This run uses the IHP SG13G2 PDK with a modified .lib file. The gates' delay, capacitance and power values were changed, so the results differ from those of the original IHP SG13G2. The other PDK files (.lef, .gds, wire RC) are unchanged.

<file path="src/rtl/uart_tx_ctrl_if.sv">
// Request and serial-line signals between a UART TX requester and uart_tx_ctrl.
interface uart_tx_ctrl_if #(parameter int WIDTH = 8);
  logic             Data_valid;
  logic [WIDTH-1:0] P_data;
  logic             Par_en;
  logic             Par_type;
  logic             TX_OUT;
  logic             Busy;

  modport master (output Data_valid, P_data, Par_en, Par_type, input TX_OUT, Busy);
  modport slave  (input Data_valid, P_data, Par_en, Par_type, output TX_OUT, Busy);
endinterface

</file>
<file path="src/rtl/uart_tx_ctrl.sv">
// UART transmit controller: start, WIDTH data bits LSB-first, optional parity, stop.
// Outputs are registered together with the next state, so each bit shows the cycle after its edge.
module uart_tx_ctrl #(
  parameter int WIDTH = 8
) (
  input logic          clk,
  input logic          rst,
  uart_tx_ctrl_if.slave bus
);
  localparam int CW = (WIDTH > 1) ? $clog2(WIDTH) : 1;

  typedef enum logic [2:0] {IDLE, START, DATA, PARITY, STOP} state_t;

  state_t           state;
  logic [CW-1:0]    cnt;
  logic [WIDTH-1:0] shift;
  logic             par_en_q;
  logic             par_bit;
  logic             tx_q;
  logic             busy_q;
  logic             accept;

  assign accept     = ((state == IDLE) || (state == STOP)) && bus.Data_valid;
  assign bus.TX_OUT = tx_q;
  assign bus.Busy   = busy_q;

  always_ff @(posedge clk) begin
    if (rst) begin
      state    <= IDLE;
      cnt      <= '0;
      shift    <= '0;
      par_en_q <= 1'b0;
      par_bit  <= 1'b0;
      tx_q     <= 1'b1;
      busy_q   <= 1'b0;
    end else begin
      case (state)
        IDLE, STOP: begin
          if (accept) begin
            state    <= START;
            shift    <= bus.P_data;
            par_en_q <= bus.Par_en;
            par_bit  <= bus.Par_type ? ~^bus.P_data : ^bus.P_data;
            tx_q     <= 1'b0;
            busy_q   <= 1'b1;
          end else begin
            state  <= IDLE;
            tx_q   <= 1'b1;
            busy_q <= 1'b0;
          end
        end
        // The first data bit is put on the line here, so DATA is entered already showing bit 0.
        START: begin
          state  <= DATA;
          cnt    <= '0;
          tx_q   <= shift[0];
          shift  <= shift >> 1;
          busy_q <= 1'b1;
        end
        DATA: begin
          busy_q <= 1'b1;
          if (cnt == CW'(WIDTH - 1)) begin
            if (par_en_q) begin
              state <= PARITY;
              tx_q  <= par_bit;
            end else begin
              state <= STOP;
              tx_q  <= 1'b1;
            end
          end else begin
            cnt   <= cnt + 1'b1;
            tx_q  <= shift[0];
            shift <= shift >> 1;
          end
        end
        PARITY: begin
          state  <= STOP;
          tx_q   <= 1'b1;
          busy_q <= 1'b1;
        end
        default: begin
          state  <= IDLE;
          tx_q   <= 1'b1;
          busy_q <= 1'b0;
        end
      endcase
    end
  end
endmodule

</file>
<file path="src/flat_wrapper.sv">
// flat-port wrapper written by rule: the top's interface ports become plain ports
module uart_tx_ctrl_flat 
#(
  parameter int WIDTH = 8
)
  (clk, rst, bus_Data_valid, bus_P_data, bus_Par_en, bus_Par_type, bus_TX_OUT, bus_Busy);
  uart_tx_ctrl_if #(.WIDTH(WIDTH)) bus_i ();
  input logic clk;
  input logic rst;
  input wire logic [$bits(bus_i.Data_valid)-1:0] bus_Data_valid;
  input wire logic [$bits(bus_i.P_data)-1:0] bus_P_data;
  input wire logic [$bits(bus_i.Par_en)-1:0] bus_Par_en;
  input wire logic [$bits(bus_i.Par_type)-1:0] bus_Par_type;
  output wire logic [$bits(bus_i.TX_OUT)-1:0] bus_TX_OUT;
  output wire logic [$bits(bus_i.Busy)-1:0] bus_Busy;
  assign bus_i.Data_valid = bus_Data_valid;
  assign bus_i.P_data = bus_P_data;
  assign bus_i.Par_en = bus_Par_en;
  assign bus_i.Par_type = bus_Par_type;
  assign bus_TX_OUT = bus_i.TX_OUT;
  assign bus_Busy = bus_i.Busy;
  uart_tx_ctrl #(.WIDTH(WIDTH)) u_core (.clk(clk), .rst(rst), .bus(bus_i));
endmodule
</file>
<file path="config.mk">
export PLATFORM = ihp-sg13g2
export DESIGN_NAME = uart_tx_ctrl_flat
export DESIGN_NICKNAME = d
export VERILOG_FILES = /design/src/rtl/uart_tx_ctrl_if.sv /design/src/rtl/uart_tx_ctrl.sv /design/src/flat_wrapper.sv
export SDC_FILE = /design/constraint.sdc
export NUM_CORES = 1
export LEC_CHECK = 0
export ABC_AREA = 1
export BUFFER_PORTS_ARGS = -buffer_cell sg13g2_buf_1
export CAP_MARGIN = 20
export CORE_MARGIN = 30
export CORE_UTILIZATION = 52
export DETAILED_ROUTE_END_ITERATION = 10
export GPL_TIMING_DRIVEN = 0
export LIB_FILES = /design/modified/sg13g2_stdcell_typ_1p20V_25C.lib
export PLACE_DENSITY_LB_ADDON = 0.25
export SKIP_CTS_REPAIR_TIMING = 1
export SYNTH_ARGS = -nofsm -noshare
export SYNTH_HDL_FRONTEND = slang
export SYNTH_SLANG_ARGS = --single-unit
export TNS_END_PERCENT = 30
</file>
<file path="constraint.sdc">
create_clock -name clk -period 1.2 [get_ports clk]
set_clock_uncertainty 0.1 [all_clocks]
set_input_delay 0.18 -clock clk [delete_from_list [all_inputs] [get_ports clk]]
set_output_delay 0.18 -clock clk [all_outputs]
set_load 0.02 [all_outputs]
</file>
<file path="ihp-sg13g2_excerpts/config.mk">
# Excerpt of ihp-sg13g2/config.mk
# A value set with ?= is a default, which the design's own settings replace.
export DONT_USE_CELLS += \
sg13g2_lgcp_1 \
sg13g2_sighold \
sg13g2_slgcp_1 \
sg13g2_dfrbp_2
export CORE_MARGIN ?= 17.5
export PLACE_DENSITY ?= 0.65
export MIN_ROUTING_LAYER    ?= Metal2
export MAX_ROUTING_LAYER    ?= Metal5
</file>
<file path="ihp-sg13g2_excerpts/tech.lef">
# Excerpt of ihp-sg13g2/lef/sg13g2_tech.lef
LAYER Metal1
  TYPE ROUTING ;
  DIRECTION HORIZONTAL ;
  PITCH 0.42 ;
  WIDTH 0.16 ;
END Metal1
LAYER Metal2
  TYPE ROUTING ;
  DIRECTION VERTICAL ;
  PITCH 0.48 ;
  WIDTH 0.20 ;
END Metal2
LAYER Metal3
  TYPE ROUTING ;
  DIRECTION HORIZONTAL ;
  PITCH 0.42 ;
  WIDTH 0.20 ;
END Metal3
LAYER Metal4
  TYPE ROUTING ;
  DIRECTION VERTICAL ;
  PITCH 0.48 ;
  WIDTH 0.20 ;
END Metal4
LAYER Metal5
  TYPE ROUTING ;
  DIRECTION HORIZONTAL ;
  PITCH 0.42 ;
  WIDTH 0.20 ;
END Metal5
# Excerpt of ihp-sg13g2/lef/sg13g2_stdcell.lef
SITE CoreSite
  CLASS CORE ;
  SIZE 0.48 BY 3.78 ;
END CoreSite
</file>
<file path="ihp-sg13g2_excerpts/setRC.tcl">
# Excerpt of ihp-sg13g2/setRC.tcl
# kohm/um and pF/um, for estimates until the routed wires are extracted.
set_layer_rc -layer Metal2 -resistance 2.53519E-03 -capacitance 1.69121E-04
set_layer_rc -layer Metal3 -resistance 1.54329E-03 -capacitance 1.82832E-04
set_layer_rc -layer Metal4 -resistance 6.31424E-04 -capacitance 1.66454E-04
set_layer_rc -layer Metal5 -resistance 6.84051E-04 -capacitance 8.57431E-05
set_wire_rc -signal -resistance 2.07259E-03 -capacitance 1.73072E-04
set_wire_rc -clock -resistance 2.48603E-03 -capacitance 1.44812E-04
</file>
<file path="ihp-sg13g2_excerpts/modified/cells.lib">
/* Modified .lib (not the original IHP SG13G2 values) */
/* An excerpt, not the whole library; the values are the modified ones that the flow read. Cells:
   for some kinds of gate, the type with the most instances after synthesis of run 1. It also covers
   part of the worst setup path after layout of run 1. Delay tables are given for some arcs of that
   path, cut to the rows and columns near its slews and loads. Where several tables fit an arc's
   edges, the slowest sets its delay; tables that set no delay on this path are left out. The other
   tables are samples, cut to their first index points. Everything else is left out. */
/* /design/modified/sg13g2_stdcell_typ_1p20V_25C.lib (modified) */
library (sg13g2_stdcell_typ_1p20V_25C) {
  delay_model : table_lookup;
  capacitive_load_unit (1,pf);
  leakage_power_unit : "1pW";
  time_unit : "1ns";
  voltage_unit : "1V";
  input_threshold_pct_fall : 50;
  input_threshold_pct_rise : 50;
  nom_voltage : 1.2;
  output_threshold_pct_fall : 50;
  output_threshold_pct_rise : 50;
  slew_lower_threshold_pct_fall : 20;
  slew_lower_threshold_pct_rise : 20;
  slew_upper_threshold_pct_fall : 80;
  slew_upper_threshold_pct_rise : 80;
  power_lut_template (POWER_7x7ds1) {
    variable_1 : input_transition_time;
    variable_2 : total_output_net_capacitance;
  }
  lu_table_template (TIMING_DELAY_7x7ds1) {
    variable_1 : input_net_transition;
    variable_2 : total_output_net_capacitance;
  }
  power_lut_template (passive_POWER_7x1ds1) {
    variable_1 : input_transition_time;
  }
  cell (sg13g2_a21oi_1) {
    area : 9.072;
    cell_leakage_power : 145.386;
    pin (Y) {
      direction : "output";
      function : "!((A1*A2)+B1)";
      max_capacitance : 0.3;
      internal_power () {
        related_pin : "B1";
        rise_power (POWER_7x7ds1) {
          index_1 ("0.0186, 0.0966");
          index_2 ("0.001, 0.0234, 0.039");
          values ( \
            "0.00180792, 0.00216864, 0.00213536", \
            "0.00176, 0.00196801, 0.00200673" \
          );
        }
      }
    }
    pin (A1) {
      direction : "input";
      capacitance : 0.00349615;
    }
    pin (A2) {
      direction : "input";
      capacitance : 0.00353741;
    }
    pin (B1) {
      direction : "input";
      capacitance : 0.00333882;
    }
  }
  cell (sg13g2_a21oi_2) {
    area : 14.5152;
    pin (Y) {
      direction : "output";
      function : "!((A1*A2)+B1)";
      max_capacitance : 0.6;
      timing () {
        related_pin : "B1";
        timing_sense : negative_unate;
        timing_type : combinational;
        when : "(A1 * !A2)";
        cell_fall (TIMING_DELAY_7x7ds1) {
          index_1 ("0.0186, 0.0966, 0.174");
          index_2 ("0.001, 0.0468");
          values ( \
            "0.0244495, 0.09017", \
            "0.0481441, 0.146385", \
            "0.0607486, 0.188346" \
          );
        }
      }
    }
    pin (A1) {
      direction : "input";
      capacitance : 0.00674313;
    }
    pin (A2) {
      direction : "input";
      capacitance : 0.00705312;
    }
    pin (B1) {
      direction : "input";
      capacitance : 0.00654253;
    }
  }
  cell (sg13g2_buf_1) {
    area : 7.2576;
    cell_leakage_power : 211.809;
    pin (X) {
      direction : "output";
      function : "A";
      max_capacitance : 0.3;
    }
    pin (A) {
      direction : "input";
      capacitance : 0.00221812;
    }
  }
  cell (sg13g2_buf_16) {
    area : 45.36;
    pin (X) {
      direction : "output";
      function : "A";
      max_capacitance : 4.8;
      timing () {
        related_pin : "A";
        timing_sense : positive_unate;
        timing_type : combinational;
        cell_fall (TIMING_DELAY_7x7ds1) {
          index_1 ("0.0186, 0.0966");
          index_2 ("0.001, 0.3744, 0.624");
          values ( \
            "0.0896345, 0.183975, 0.234743", \
            "0.142223, 0.238401, 0.289044" \
          );
        }
      }
    }
    pin (A) {
      direction : "input";
      capacitance : 0.0167089;
    }
  }
  cell (sg13g2_dfrbpq_1) {
    area : 48.9888;
    cell_leakage_power : 832.141;
    pin (Q) {
      direction : "output";
      function : "IQ";
      max_capacitance : 0.3;
    }
    pin (CLK) {
      direction : "input";
      capacitance : 0.00290816;
      internal_power () {
        rise_power (passive_POWER_7x1ds1) {
          index_1 ("0.0186, 0.0966");
          values ( \
            "0.0055234, 0.00533025" \
          );
        }
      }
    }
    pin (D) {
      direction : "input";
      capacitance : 0.0014906;
    }
    pin (RESET_B) {
      direction : "input";
      capacitance : 0.00534099;
    }
    ff (IQ,IQN) {
      clear : "RESET_B'";
      clocked_on : "CLK";
      next_state : "D";
    }
  }
  cell (sg13g2_dfrbpq_2) {
    area : 50.8032;
    pin (Q) {
      direction : "output";
      function : "IQ";
      max_capacitance : 0.6;
      timing () {
        related_pin : "CLK";
        timing_sense : non_unate;
        timing_type : rising_edge;
        cell_rise (TIMING_DELAY_7x7ds1) {
          index_1 ("0.0186, 0.0966");
          index_2 ("0.001, 0.0468");
          values ( \
            "0.20265, 0.289486", \
            "0.248084, 0.33491" \
          );
        }
      }
    }
    pin (CLK) {
      direction : "input";
      capacitance : 0.00291801;
    }
    pin (D) {
      direction : "input";
      capacitance : 0.00149444;
    }
    pin (RESET_B) {
      direction : "input";
      capacitance : 0.00538726;
    }
    ff (IQ,IQN) {
      clear : "RESET_B'";
      clocked_on : "CLK";
      next_state : "D";
    }
  }
  cell (sg13g2_inv_1) {
    area : 5.4432;
    cell_leakage_power : 102.695;
    pin (Y) {
      direction : "output";
      function : "!(A)";
      max_capacitance : 0.3;
    }
    pin (A) {
      direction : "input";
      capacitance : 0.00295347;
    }
  }
  cell (sg13g2_inv_8) {
    area : 18.144;
    pin (Y) {
      direction : "output";
      function : "!(A)";
      max_capacitance : 2.4;
      timing () {
        related_pin : "A";
        timing_sense : negative_unate;
        timing_type : combinational;
        cell_rise (TIMING_DELAY_7x7ds1) {
          index_1 ("0.0186, 0.0966");
          index_2 ("0.001, 0.1872");
          values ( \
            "0.0156784, 0.0812428", \
            "0.0288476, 0.121934" \
          );
        }
      }
    }
    pin (A) {
      direction : "input";
      capacitance : 0.0231242;
    }
  }
  cell (sg13g2_nand2_1) {
    area : 7.2576;
    cell_leakage_power : 144.617;
    pin (Y) {
      direction : "output";
      function : "!(A*B)";
      max_capacitance : 0.3;
      timing () {
        related_pin : "A";
        timing_sense : negative_unate;
        timing_type : combinational;
        cell_rise (TIMING_DELAY_7x7ds1) {
          index_1 ("0.0186, 0.0966");
          index_2 ("0.001, 0.0234, 0.039");
          values ( \
            "0.029079, 0.111181, 0.166523", \
            "0.0559432, 0.165777, 0.223092" \
          );
        }
      }
    }
    pin (A) {
      direction : "input";
      capacitance : 0.00406916;
    }
    pin (B) {
      direction : "input";
      capacitance : 0.00419915;
    }
  }
  cell (sg13g2_nor2_1) {
    area : 7.2576;
    cell_leakage_power : 147.604;
    pin (Y) {
      direction : "output";
      function : "!(A+B)";
      max_capacitance : 0.3;
      internal_power () {
        related_pin : "B";
        rise_power (POWER_7x7ds1) {
          index_1 ("0.0186, 0.0966");
          index_2 ("0.001, 0.0234, 0.039");
          values ( \
            "0.00193233, 0.00229375, 0.00229592", \
            "0.00186016, 0.00207464, 0.00210536" \
          );
        }
      }
    }
    pin (A) {
      direction : "input";
      capacitance : 0.00425695;
    }
    pin (B) {
      direction : "input";
      capacitance : 0.00408668;
    }
  }
  cell (sg13g2_nor3_2) {
    area : 16.3296;
    pin (Y) {
      direction : "output";
      function : "!(A+B+C)";
      max_capacitance : 0.6;
      timing () {
        related_pin : "A";
        timing_sense : negative_unate;
        timing_type : combinational;
        cell_rise (TIMING_DELAY_7x7ds1) {
          index_1 ("0.0186, 0.0966");
          index_2 ("0.001, 0.0468");
          values ( \
            "0.0586491, 0.230591", \
            "0.0797079, 0.253572" \
          );
        }
      }
    }
    pin (A) {
      direction : "input";
      capacitance : 0.00806357;
    }
    pin (B) {
      direction : "input";
      capacitance : 0.00805252;
    }
    pin (C) {
      direction : "input";
      capacitance : 0.00780059;
    }
  }
  cell (sg13g2_o21ai_1) {
    area : 9.072;
    cell_leakage_power : 235.55;
    pin (Y) {
      direction : "output";
      function : "!((A1+A2)*B1)";
      max_capacitance : 0.3;
      timing () {
        related_pin : "A1";
        timing_sense : negative_unate;
        timing_type : combinational;
        cell_rise (TIMING_DELAY_7x7ds1) {
          index_1 ("0.0186, 0.0966, 0.174");
          index_2 ("0.001, 0.0234");
          values ( \
            "0.0895676, 0.29966", \
            "0.127767, 0.343083", \
            "0.152605, 0.380245" \
          );
        }
      }
    }
    pin (A1) {
      direction : "input";
      capacitance : 0.00343898;
    }
    pin (A2) {
      direction : "input";
      capacitance : 0.00340741;
    }
    pin (B1) {
      direction : "input";
      capacitance : 0.00327382;
    }
  }
  cell (sg13g2_tiehi) {
    area : 7.2576;
    cell_leakage_power : 66.1954;
    pin (L_HI) {
      direction : "output";
      function : "1";
    }
  }
  cell (sg13g2_xnor2_1) {
    area : 14.5152;
    cell_leakage_power : 340.842;
    pin (Y) {
      direction : "output";
      function : "!(A^B)";
      max_capacitance : 0.3;
      timing () {
        related_pin : "A";
        timing_sense : non_unate;
        timing_type : combinational;
        cell_rise (TIMING_DELAY_7x7ds1) {
          index_1 ("0.0186, 0.0966");
          index_2 ("0.001, 0.0234, 0.039");
          values ( \
            "0.0674512, 0.231155, 0.34267", \
            "0.101603, 0.271043, 0.38301" \
          );
        }
      }
    }
    pin (A) {
      direction : "input";
      capacitance : 0.00562179;
    }
    pin (B) {
      direction : "input";
      capacitance : 0.00508831;
    }
  }
}
</file>
Results with the modified .lib:
# Word-level counts from Yosys, hierarchy flattened
# Cells that the tools add are included.
[word_totals] word_cells=44 latch_bits=0 out_inout_bits=2 ff_bits=18 n_memories=0 mem_bits_ro=0 ram_bits=0
[classes] order_cmp=0 n_div=0 bitwise=0 add_sub_neg=1 reduce_logical=12 n_mul=0 n_mux=16 shifts=0 eq_ne=8
[ops] op="$pmux W8 S3" count=1
[ops] op="$mux W8" count=2
[ops] op="$pmux W3 S4" count=1
[ops] op="$mux W3" count=3
[ops] op="$reduce_xnor A8 Y1" count=1
[ops] op="$reduce_xor A8 Y1" count=1
[ops] op="$eq A3 B2 Y1 const B" count=2
[ops] op="$eq A3 B3 Y1 const B" count=2
[ops] op="$mux W1" count=6
[ops] op="$pmux W3 S2" count=1
[ops] op="$ne A2 B1 Y1 const B" count=2
[ops] op="$reduce_and A2 Y1" count=2
[ops] op="$add A3 B1 Y3 const B" count=1
[ops] op="$eq A3 B1 Y1 const B" count=1
[ops] op="$logic_not A3 Y1" count=1
[ops] op="$pmux W1 S3" count=1
[ops] op="$reduce_and A3 Y1" count=1
[ops] op="$reduce_bool A3 Y1" count=1
[ops] op="$reduce_or A3 Y1" count=1
[ops] op="$ne A2 B2 Y1 const B" count=1
[ops] op="$pmux W1 S2" count=1
[ops] op="$reduce_bool A2 Y1" count=1
[ops] op="$reduce_or A2 Y1" count=1
[ops] op="$logic_and A1 B1 Y1" count=1
[ops] op="$logic_or A1 B1 Y1" count=1

# Depth between registers and ports, before layout
# Gate-level depths: netlist of run 1.
[depth] word_depth=5 depth_mapped=11

# Worst setup path before layout of run 1
# OpenSTA, ideal clock, no wires.
[synth_timing] path_type="register -> register" from="register u_core.state[1]" to="register u_core.shift[5]" arrival_time_ns=0.973 path_slack_ns=-0.023 period_less_slack_ns=1.223 stages_incl_launch_ff=12 cell_sequence="dfrbpq_1 -> inv_4 -> nor3_2 -> nor2_2 -> inv_8 -> nor2_2 -> nor2_2 -> inv_4 -> buf_16 -> nor2_2 -> a21oi_2 -> nor2_1"
[synth_between] elab_chain_cells=5
[synth_rtl] element="from (decl)" line="uart_tx_ctrl.sv:14" rtl="state_t state;"
[synth_rtl] element="from (signal assigned)" line="uart_tx_ctrl.sv:29" rtl="state <= IDLE;"
[synth_rtl] element="from (signal assigned)" line="uart_tx_ctrl.sv:40" rtl="state <= START;"
[synth_rtl] element="from (signal assigned)" line="uart_tx_ctrl.sv:47" rtl="state <= IDLE;"
[synth_rtl] element="$eq A3 B3 Y1 / $logic_not A3 Y1 (equally long branches)" line="uart_tx_ctrl.sv:23, uart_tx_ctrl.sv:37"
[synth_rtl] element="$logic_or A1 B1 Y1" line="uart_tx_ctrl.sv:23" rtl="assign accept = ((state == IDLE) || (state == STOP)) && bus.Data_valid;"
[synth_rtl] element="$logic_and A1 B1 Y1" line="uart_tx_ctrl.sv:23"
[synth_rtl] element="$ne A2 B1 Y1 (no source line)"
[synth_rtl] element="$reduce_and A3 Y1 (no source line)"
[synth_rtl] element="to (signal assigned)" line="uart_tx_ctrl.sv:41" rtl="shift <= bus.P_data;"
[synth_rtl] element="to (signal assigned)" line="uart_tx_ctrl.sv:57" rtl="shift <= shift >> 1;"
[synth_rtl] element="to (signal assigned)" line="uart_tx_ctrl.sv:73" rtl="shift <= shift >> 1;"
[synth_rtl] element="to (decl)" line="uart_tx_ctrl.sv:16" rtl="logic [WIDTH-1:0] shift;"
# Parallel ways exist; a longest one is shown, timed or not.
# A chain may end at the register's enable or synchronous reset.

# Worst setup path in the final report of run 1
[layout_timing] from="register u_core.state[1]" to="register u_core.shift[6]"
# Same word-level chain as after synthesis.

# The excerpt's cells in the synthesized netlist of run 1
[synth_cells_by_type] cell="nor2_1" count=35 total_area_um2=254.0
[synth_cells_by_type] cell="dfrbpq_1" count=18 total_area_um2=881.8
[synth_cells_by_type] cell="inv_1" count=17 total_area_um2=92.5
[synth_cells_by_type] cell="a21oi_1" count=15 total_area_um2=136.1
[synth_cells_by_type] cell="a21oi_2" count=7 total_area_um2=101.6
[synth_cells_by_type] cell="xnor2_1" count=4 total_area_um2=58.1
[synth_cells_by_type] cell="inv_8" count=2 total_area_um2=36.3
[synth_cells_by_type] cell="nor3_2" count=2 total_area_um2=32.7
[synth_cells_by_type] cell="o21ai_1" count=2 total_area_um2=18.1
[synth_cells_by_type] cell="buf_1" count=2 total_area_um2=14.5
[synth_cells_by_type] cell="nand2_1" count=2 total_area_um2=14.5
[synth_cells_by_type] cell="buf_16" count=1 total_area_um2=45.4
[synth_cells_by_type] cell="tiehi" count=1 total_area_um2=7.3
[synth_cells_by_type] cell="other types (9)" count=30 total_area_um2=310.3
[synth_cells_by_type] cell="all cells" count=138 total_area_um2=2003.1

# Worst setup path after layout of run 1, arc by arc
# Loads are pin plus wire capacitance. Wire resistance can move a delay away from a plain table lookup.
[layout_launch] path_type="register -> register" launch_clock_arrival_ns=0.2895
[layout_path_arcs] cell="dfrbpq_2" pins="CLK->Q" edges="rise->rise" wire_delay_in_ns=0.0000 input_transition_ns=0.0794 fanout=3 load_pF=0.0323 arc_delay_ns=0.2971 out_arrival_ns=0.5866
[layout_path_arcs] cell="inv_4" pins="A->Y" edges="rise->fall" wire_delay_in_ns=0.0004 input_transition_ns=0.0922 fanout=2 load_pF=0.0138 arc_delay_ns=0.0409 out_arrival_ns=0.6279
[layout_path_arcs] cell="nor3_2" pins="A->Y" edges="fall->rise" wire_delay_in_ns=0.0001 input_transition_ns=0.0270 fanout=4 load_pF=0.0244 arc_delay_ns=0.1489 out_arrival_ns=0.7770
[layout_path_arcs] cell="nor2_2" pins="B->Y" edges="rise->fall" wire_delay_in_ns=0.0004 input_transition_ns=0.1565 fanout=2 load_pF=0.0340 arc_delay_ns=0.1052 out_arrival_ns=0.8826
[layout_path_arcs] cell="inv_8" pins="A->Y" edges="fall->rise" wire_delay_in_ns=0.0003 input_transition_ns=0.0730 fanout=3 load_pF=0.0154 arc_delay_ns=0.0314 out_arrival_ns=0.9142
[layout_path_arcs] cell="nor2_2" pins="A->Y" edges="rise->fall" wire_delay_in_ns=0.0001 input_transition_ns=0.0239 fanout=2 load_pF=0.0128 arc_delay_ns=0.0338 out_arrival_ns=0.9481
[layout_path_arcs] cell="nor2_2" pins="A->Y" edges="fall->rise" wire_delay_in_ns=0.0002 input_transition_ns=0.0255 fanout=2 load_pF=0.0203 arc_delay_ns=0.0834 out_arrival_ns=1.0317
[layout_path_arcs] cell="inv_4" pins="A->Y" edges="rise->fall" wire_delay_in_ns=0.0002 input_transition_ns=0.0848 fanout=3 load_pF=0.0244 arc_delay_ns=0.0479 out_arrival_ns=1.0799
[layout_path_arcs] cell="buf_16" pins="A->X" edges="fall->fall" wire_delay_in_ns=0.0004 input_transition_ns=0.0334 fanout=3 load_pF=0.0290 arc_delay_ns=0.1066 out_arrival_ns=1.1869
[layout_path_arcs] cell="buf_16" pins="A->X" edges="fall->fall" wire_delay_in_ns=0.0005 input_transition_ns=0.0309 fanout=8 load_pF=0.0708 arc_delay_ns=0.1153 out_arrival_ns=1.3026
[layout_path_arcs] cell="nor2_2" pins="B->Y" edges="fall->rise" wire_delay_in_ns=0.0010 input_transition_ns=0.0406 fanout=1 load_pF=0.0074 arc_delay_ns=0.0482 out_arrival_ns=1.3518
[layout_path_arcs] cell="a21oi_2" pins="B1->Y" edges="rise->fall" wire_delay_in_ns=0.0000 input_transition_ns=0.0447 fanout=1 load_pF=0.0049 arc_delay_ns=0.0388 out_arrival_ns=1.3907
[layout_path_arcs] cell="nor2_1" pins="B->Y" edges="fall->rise" wire_delay_in_ns=0.0000 input_transition_ns=0.0530 fanout=1 load_pF=0.0024 arc_delay_ns=0.0458 out_arrival_ns=1.4365
[layout_capture] arrival_time_ns=1.4365 required_time_ns=1.2529 path_slack_ns=-0.1836

Results with the modified .lib:
==> flow_metrics.env, run 1 <==
export IMPL_status="finished, violations left"
export IMPL_violations="setup timing"
export IMPL_place_gp_congestion=0.480
export IMPL_layout_drive_gt1_share=0.234
export IMPL_syn_area_per_cell_um2=14.5
export IMPL_wirelength_mm=3.38
export IMPL_end_kind="flip-flop"
export IMPL_cpPeakStageDelay_ps=300
export IMPL_slew_headroom=0.890
export IMPL_grt_pass1_wl_mm=5.13
export IMPL_numCtsBuffers=5
export IMPL_hpwl_mm=2.54
export IMPL_crit_start="u_core.state[1]"
export IMPL_overflow=0
export IMPL_r2r_start="u_core.state[1]"
export IMPL_finalHoldViolations=0
export IMPL_seq_area_frac_synth=0.440
export IMPL_syn2layout_area_growth_pct=26.2
export IMPL_io_pins=15
export IMPL_drt_pass1_iterations=4
export IMPL_ys_ff_latch=18
export IMPL_die_y_um=122
export IMPL_cts_tree="built"
export IMPL_vdd_drop_max_v=0.00231
export IMPL_yosysWarnings=1
export IMPL_place_ws_ps=-512
export IMPL_rrSetupSlack_ps=-180
export IMPL_path_clk_slew_ps=80
export IMPL_grt_util_all_layers=0.0319
export IMPL_finalSetupViolCount=13
export IMPL_arrival_ps=1440
export IMPL_ant_nets=0
export IMPL_worst_slew_pin_slew_ps=276
export IMPL_period_needed_ps=1380
export IMPL_drc=0
export IMPL_synth_cell_type_count=22
export IMPL_die_area_mm2=0.0149
export IMPL_initial_core_util=0.539
export IMPL_clockBufferDepth=2
export IMPL_grt_pass1_vias=925
export IMPL_nNetsFinal=204
export IMPL_tns_ps=-1760
export IMPL_drtIter0Drc=35
export IMPL_crit_path_frequent_cell="nor2_2"
export IMPL_fill_cells=192
export IMPL_via_per_inst=4.99
export IMPL_rsz0062_at_grt="true"
export IMPL_critPathMaxFanout=8
export IMPL_crit_chain="inv_4, nor3_2, nor2_2, inv_8, nor2_2, nor2_2, inv_4, buf_16, buf_16, nor2_2, a21oi_2, nor2_1"
export IMPL_cts_max_level=2
export IMPL_drv_fanout=0
export IMPL_crit_end="u_core.shift[6]"
export IMPL_vias=958
export IMPL_reg2reg_to="u_core.shift[6]"
export IMPL_diodes=0
export IMPL_power_density_mw_per_mm2=447
export IMPL_clk_latency_ps=300
export IMPL_fmax_ghz=0.723
export IMPL_clock_sinks=18
export IMPL_cp_required_ps=1250
export IMPL_cp_slowest_cell="dfrbpq_2"
export IMPL_antenna_found_initial=0
export IMPL_startpoint_type="flip-flop"
export IMPL_core_area_mm2=0.00372
export IMPL_final_util=0.680
export IMPL_min_path_type="input pin to flip-flop"
export IMPL_rows=16
export IMPL_min_period_over_period=1.15
export IMPL_fp_dieW_um=122
export IMPL_io_buffers=13
export IMPL_setup_ws_ps=-184
export IMPL_crit_type="flip-flop to flip-flop"
export IMPL_slew_viol_final=0
export IMPL_tap_cells=0
export IMPL_grt_max_degree=9
export IMPL_root_buffer="buf_2"
export IMPL_synth_cell_area_mm2=0.00200
export IMPL_max_cap_violations=0
export IMPL_rr_worst_depth=12
export IMPL_hold_slack_ps=62.9
export IMPL_p_leak_uw=0.119
export IMPL_wl_per_cell_um=17.6
export IMPL_syn_inst=138
cell families (layout without fill, tap and decap cells):
family | Yosys count | in the layout | synth area share
buffers and inverters | 25 | 62 | 0.117
XOR/XNOR | 4 | 4 | 0.0290
AO/OA/AOI/OAI | 25 | 25 | 0.134
flip-flops | 18 | 18 | 0.440
other | 1 | 18 | 0.00362
AND/OR/NAND/NOR | 65 | 65 | 0.276
Yosys cell counts:
library cell	number	area [um^2]
a21o_1	1	12.7
a21oi_1	15	136
a21oi_2	7	102
buf_1	2	14.5
buf_16	1	45.4
buf_8	1	23.6
dfrbpq_1	18	882
inv_1	17	92.5
inv_4	2	21.8
inv_8	2	36.3
nand2_1	2	14.5
nand2_2	1	10.9
nand3_1	1	9.07
nor2_1	35	254
nor2_2	6	65.3
nor2b_1	7	63.5
nor2b_2	1	12.7
nor3_1	10	90.7
nor3_2	2	32.7
o21ai_1	2	18.1
tiehi	1	7.26
xnor2_1	4	58.1
layout make-up:
class	count	area, um^2	share of cell area
Tie cell	18	131	0.0517
Sequential cell	18	887	0.351
Timing Repair Buffer	29	303	0.120
Clock inverter	2	10.9	0.00431
Inverter	21	154	0.0610
Clock buffer	6	52.6	0.0208
Buffer	4	83.5	0.0330
Multi-Input combinational cell	94	905	0.358
cells in the final DEF, fill, tap and decap left out:
master,n
inv_8,2
nand2_1,2
nor2_1,33
nor3_2,2
a21oi_2,9
dfrbpq_2,3
a21o_1,1
tiehi,18
buf_2,9
nand2_2,1
buf_1,25
inv_4,2
inv_1,17
nor2b_1,5
inv_2,2
buf_16,3
o21ai_1,2
nand3_1,1
a21oi_1,13
buf_8,1
xnor2_1,4
nor2b_2,3
dfrbpq_1,15
dlygate4sd3_1,1
nor3_1,10
nor2_2,8
sequential cells by signal (all words and copies together), names as in the netlist:
register / cells
u_core.state: 3
u_core.par_en_q: 1
u_core.shift: 8
u_core.bus.Busy: 1
u_core.par_bit: 1
u_core.cnt: 3
u_core.bus.TX_OUT: 1
per-layer routing:
metal / vias up / wire length (um) / global-route usage
Metal1: 536 / - / -
Metal2: 409 / 2030 / 0.0828
Metal3: 13 / 1290 / 0.0487
Metal4: 0 / 57 / 0
Metal5: - / 0 / 0
worst max-delay path: cells and delay by family (launching register included):
kind            cells  cell delay [ps]
compound gates      1               40
simple gates        6              470
flops               1              300
buf+inv             5              350
stage by stage:
stage | instance area [um^2] | std cells | power [uW]
after floorplan | 2130 | 155 | 781
after global placement | 2220 | 168 | 837
after detailed placement | 2240 | 171 | 852
after CTS | 2310 | 179 | 1050
after global routing | 2530 | 192 | 1210
final | 2530 | 192 | 1130
where the power goes:
group / internal, uW / switching [uW]
Combinational: 173 / 269
Sequential: 451 / 40.7
Clock: 55.5 / 139
worst min path at each step:
stage / startpoint / endpoint / slack [ps] / cells after the start
6_report: bus_P_data[7] / u_core.shift[7] / 60 / 3
3_5_place_dp: u_core.cnt[2] / u_core.cnt[1] / 250 / 2
3_3_place_gp: u_core.cnt[2] / u_core.cnt[1] / 240 / 2
2_1_floorplan: bus_Par_en / u_core.par_en_q / 200 / 2
4_1_cts: bus_Par_en / u_core.par_en_q / -20 / 3
5_1_grt: bus_P_data[7] / u_core.shift[7] / 60 / 3
(Power assumes the default switching activity.)
==> inputs of run 2 (changes only) <==
==> constraint.sdc (replaced) <==
create_clock -name clk -period 1.2 [get_ports clk]
set_clock_uncertainty 0.1 [all_clocks]
set_input_delay 0.12 -clock clk [delete_from_list [all_inputs] [get_ports clk]]
set_output_delay 0.12 -clock clk [all_outputs]
set_load 0.02 [all_outputs]
Results with the modified .lib:
==> flow_metrics.env, run 2 (same netlist as run 1, synthesis figures left out) <==
export IMPL_wl_per_cell_um=17.6
export IMPL_layout_drive_gt1_share=0.233
export IMPL_min_path_type="input pin to flip-flop"
export IMPL_slew_headroom=0.890
export IMPL_switching_share=0.398
export IMPL_antenna_found_initial=0
export IMPL_design_area_mm2=0.00254
export IMPL_r2r_start="u_core.state[1]"
export IMPL_placed_area_mm2=0.00224
export IMPL_io_pins=15
export IMPL_initial_core_util=0.539
export IMPL_tap_cells=0
export IMPL_comb_power_share=0.392
export IMPL_grt_pass1_wl_mm=5.13
export IMPL_seqPwrFrac=0.435
export IMPL_wirelength_mm=3.40
export IMPL_drt_pass1_iterations=4
export IMPL_min_period_over_period=1.15
export IMPL_syn2layout_area_growth_pct=27.0
export IMPL_tns_ps=-1760
export IMPL_finalSetupViolCount=13
export IMPL_layout_common_cells="nor2_1 (33), buf_1 (25), tiehi (18)"
export IMPL_via_per_inst=4.93
export IMPL_vdd_drop_max_v=0.00231
export IMPL_finalHoldViolations=0
export IMPL_drtIter0Drc=37
export IMPL_p_sw_uw=450
export IMPL_crit_path_frequent_cell="nor2_2"
export IMPL_critPathTopFamily="simple AND/OR/NAND/NOR gates"
export IMPL_diodes=0
export IMPL_fmax_ghz=0.724
export IMPL_grt_util_all_layers=0.0319
export IMPL_p_leak_uw=0.119
export IMPL_vias=952
export IMPL_p_int_uw=680
export IMPL_path_clk_slew_ps=80
export IMPL_critPathMaxFanout=8
export IMPL_clock_sinks=18
export IMPL_die_area_mm2=0.0149
export IMPL_root_buffer="buf_2"
export IMPL_status="finished, violations left"
export IMPL_cp_slowest_cell="dfrbpq_2"
export IMPL_arrival_ps=1440
export IMPL_startpoint_type="flip-flop"
export IMPL_regMostFlops="u_core.shift"
export IMPL_max_cap_violations=0
export IMPL_numCtsBuffers=5
export IMPL_nNetsFinal=205
export IMPL_cts_max_level=2
export IMPL_hp_start="rst"
export IMPL_overflow=0
export IMPL_cpPeakStageDelay_ps=300
export IMPL_setup_ws_ps=-180
export IMPL_clockBufferDepth=2
export IMPL_clk_latency_ps=300
export IMPL_crit_start="u_core.state[1]"
export IMPL_grt_pass1_vias=925
export IMPL_grt_max_degree=9
export IMPL_cts_tree="built"
export IMPL_drv_fanout=0
export IMPL_power_frac_clock=0.173
export IMPL_final_common_cell="nor2_1"
export IMPL_end_kind="flip-flop"
export IMPL_core_area_mm2=0.00372
export IMPL_period_needed_ps=1380
export IMPL_fp_dieW_um=122
export IMPL_critPathBufInv=5
export IMPL_rows=16
export IMPL_power_density_mw_per_mm2=445
export IMPL_reg_largest_list="u_core.shift: 8 flops, u_core.cnt: 3 flops, u_core.state: 3 flops"
export IMPL_ant_nets=0
export IMPL_die_y_um=122
export IMPL_violations="setup timing"
export IMPL_io_buffers=13
export IMPL_place_gp_congestion=0.480
export IMPL_largest_register_ffs=8
export IMPL_rsz0062_at_grt="true"
export IMPL_crit_chain="inv_4, nor3_2, nor2_2, inv_8, nor2_2, nor2_2, inv_4, buf_16, buf_16, nor2_2, a21oi_2, nor2_1"
export IMPL_slew_viol_final=0
export IMPL_fill_cells=190
export IMPL_hpwl_mm=2.54
export IMPL_drc=0
export IMPL_cp_required_ps=1260
export IMPL_worst_slew_pin_slew_ps=276
export IMPL_crit_type="flip-flop to flip-flop"
## run 2: through the flow
| stage | total power (uW) | setup WS, ps | util | hold WS [ps] | instances |
|---|---|---|---|---|---|
| finish | 1130 | -180 | 0.685 | 46.6 | 193 |
| global route | 1210 | -228 | 0.685 | 34.3 | 193 |
| CTS | 1050 | -555 | 0.621 | -79.2 | 179 |
| detailed placement | 852 | -512 | 0.604 | 240 | 171 |
| global placement | 837 | -68.2 | 0.598 | 237 | 168 |
| floorplan | 781 | 5.99 | - | 143 | 155 |
## run 2: worst register-to-register path: cells and delay by family (launching register included)
kind	cells	stage delay (ps)
AOI/OAI and AO/OA	1	40
buffers and inverters	5	350
DFF	1	300
and+or+nand+nor	6	470
## run 2: area by class of cell
type | instances | area, um^2 | share of cell area
tie cells | 18 | 131 | 0.0514
clock buffers | 6 | 52.6 | 0.0207
multi-input cells | 94 | 905 | 0.356
clock inverters | 2 | 10.9 | 0.00428
repair buffers | 30 | 319 | 0.126
flip-flops and latches | 18 | 887 | 0.349
inverters | 21 | 154 | 0.0606
plain buffers | 4 | 83.5 | 0.0328
## run 2: path summary, 6_finish.rpt
kind	to	slack [ps]	depth (start not counted)
setup / recovery	u_core.shift[6]	-180	12
hold / removal	u_core.par_en_q	50	2
setup reg to reg	u_core.shift[6]	-180	12
hold reg to reg	u_core.cnt[1]	270	2
## run 2: power groups by stage
stage          combinational [uW]  clock [uW]  sequential (uW)
6_report                      444         196              491
5_1_grt                       485         227              497
4_1_cts                       355         202              489
3_5_place_dp                  354           0              499
3_3_place_gp                  341           0              496
2_1_floorplan                 284           0              497
## run 2: routing by layer
layer | wire length [um] | track usage
Metal2 | 2030 | 0.0828
Metal3 | 1290 | 0.0487
Metal4 | 78 | 0
Metal5 | 0 | 0
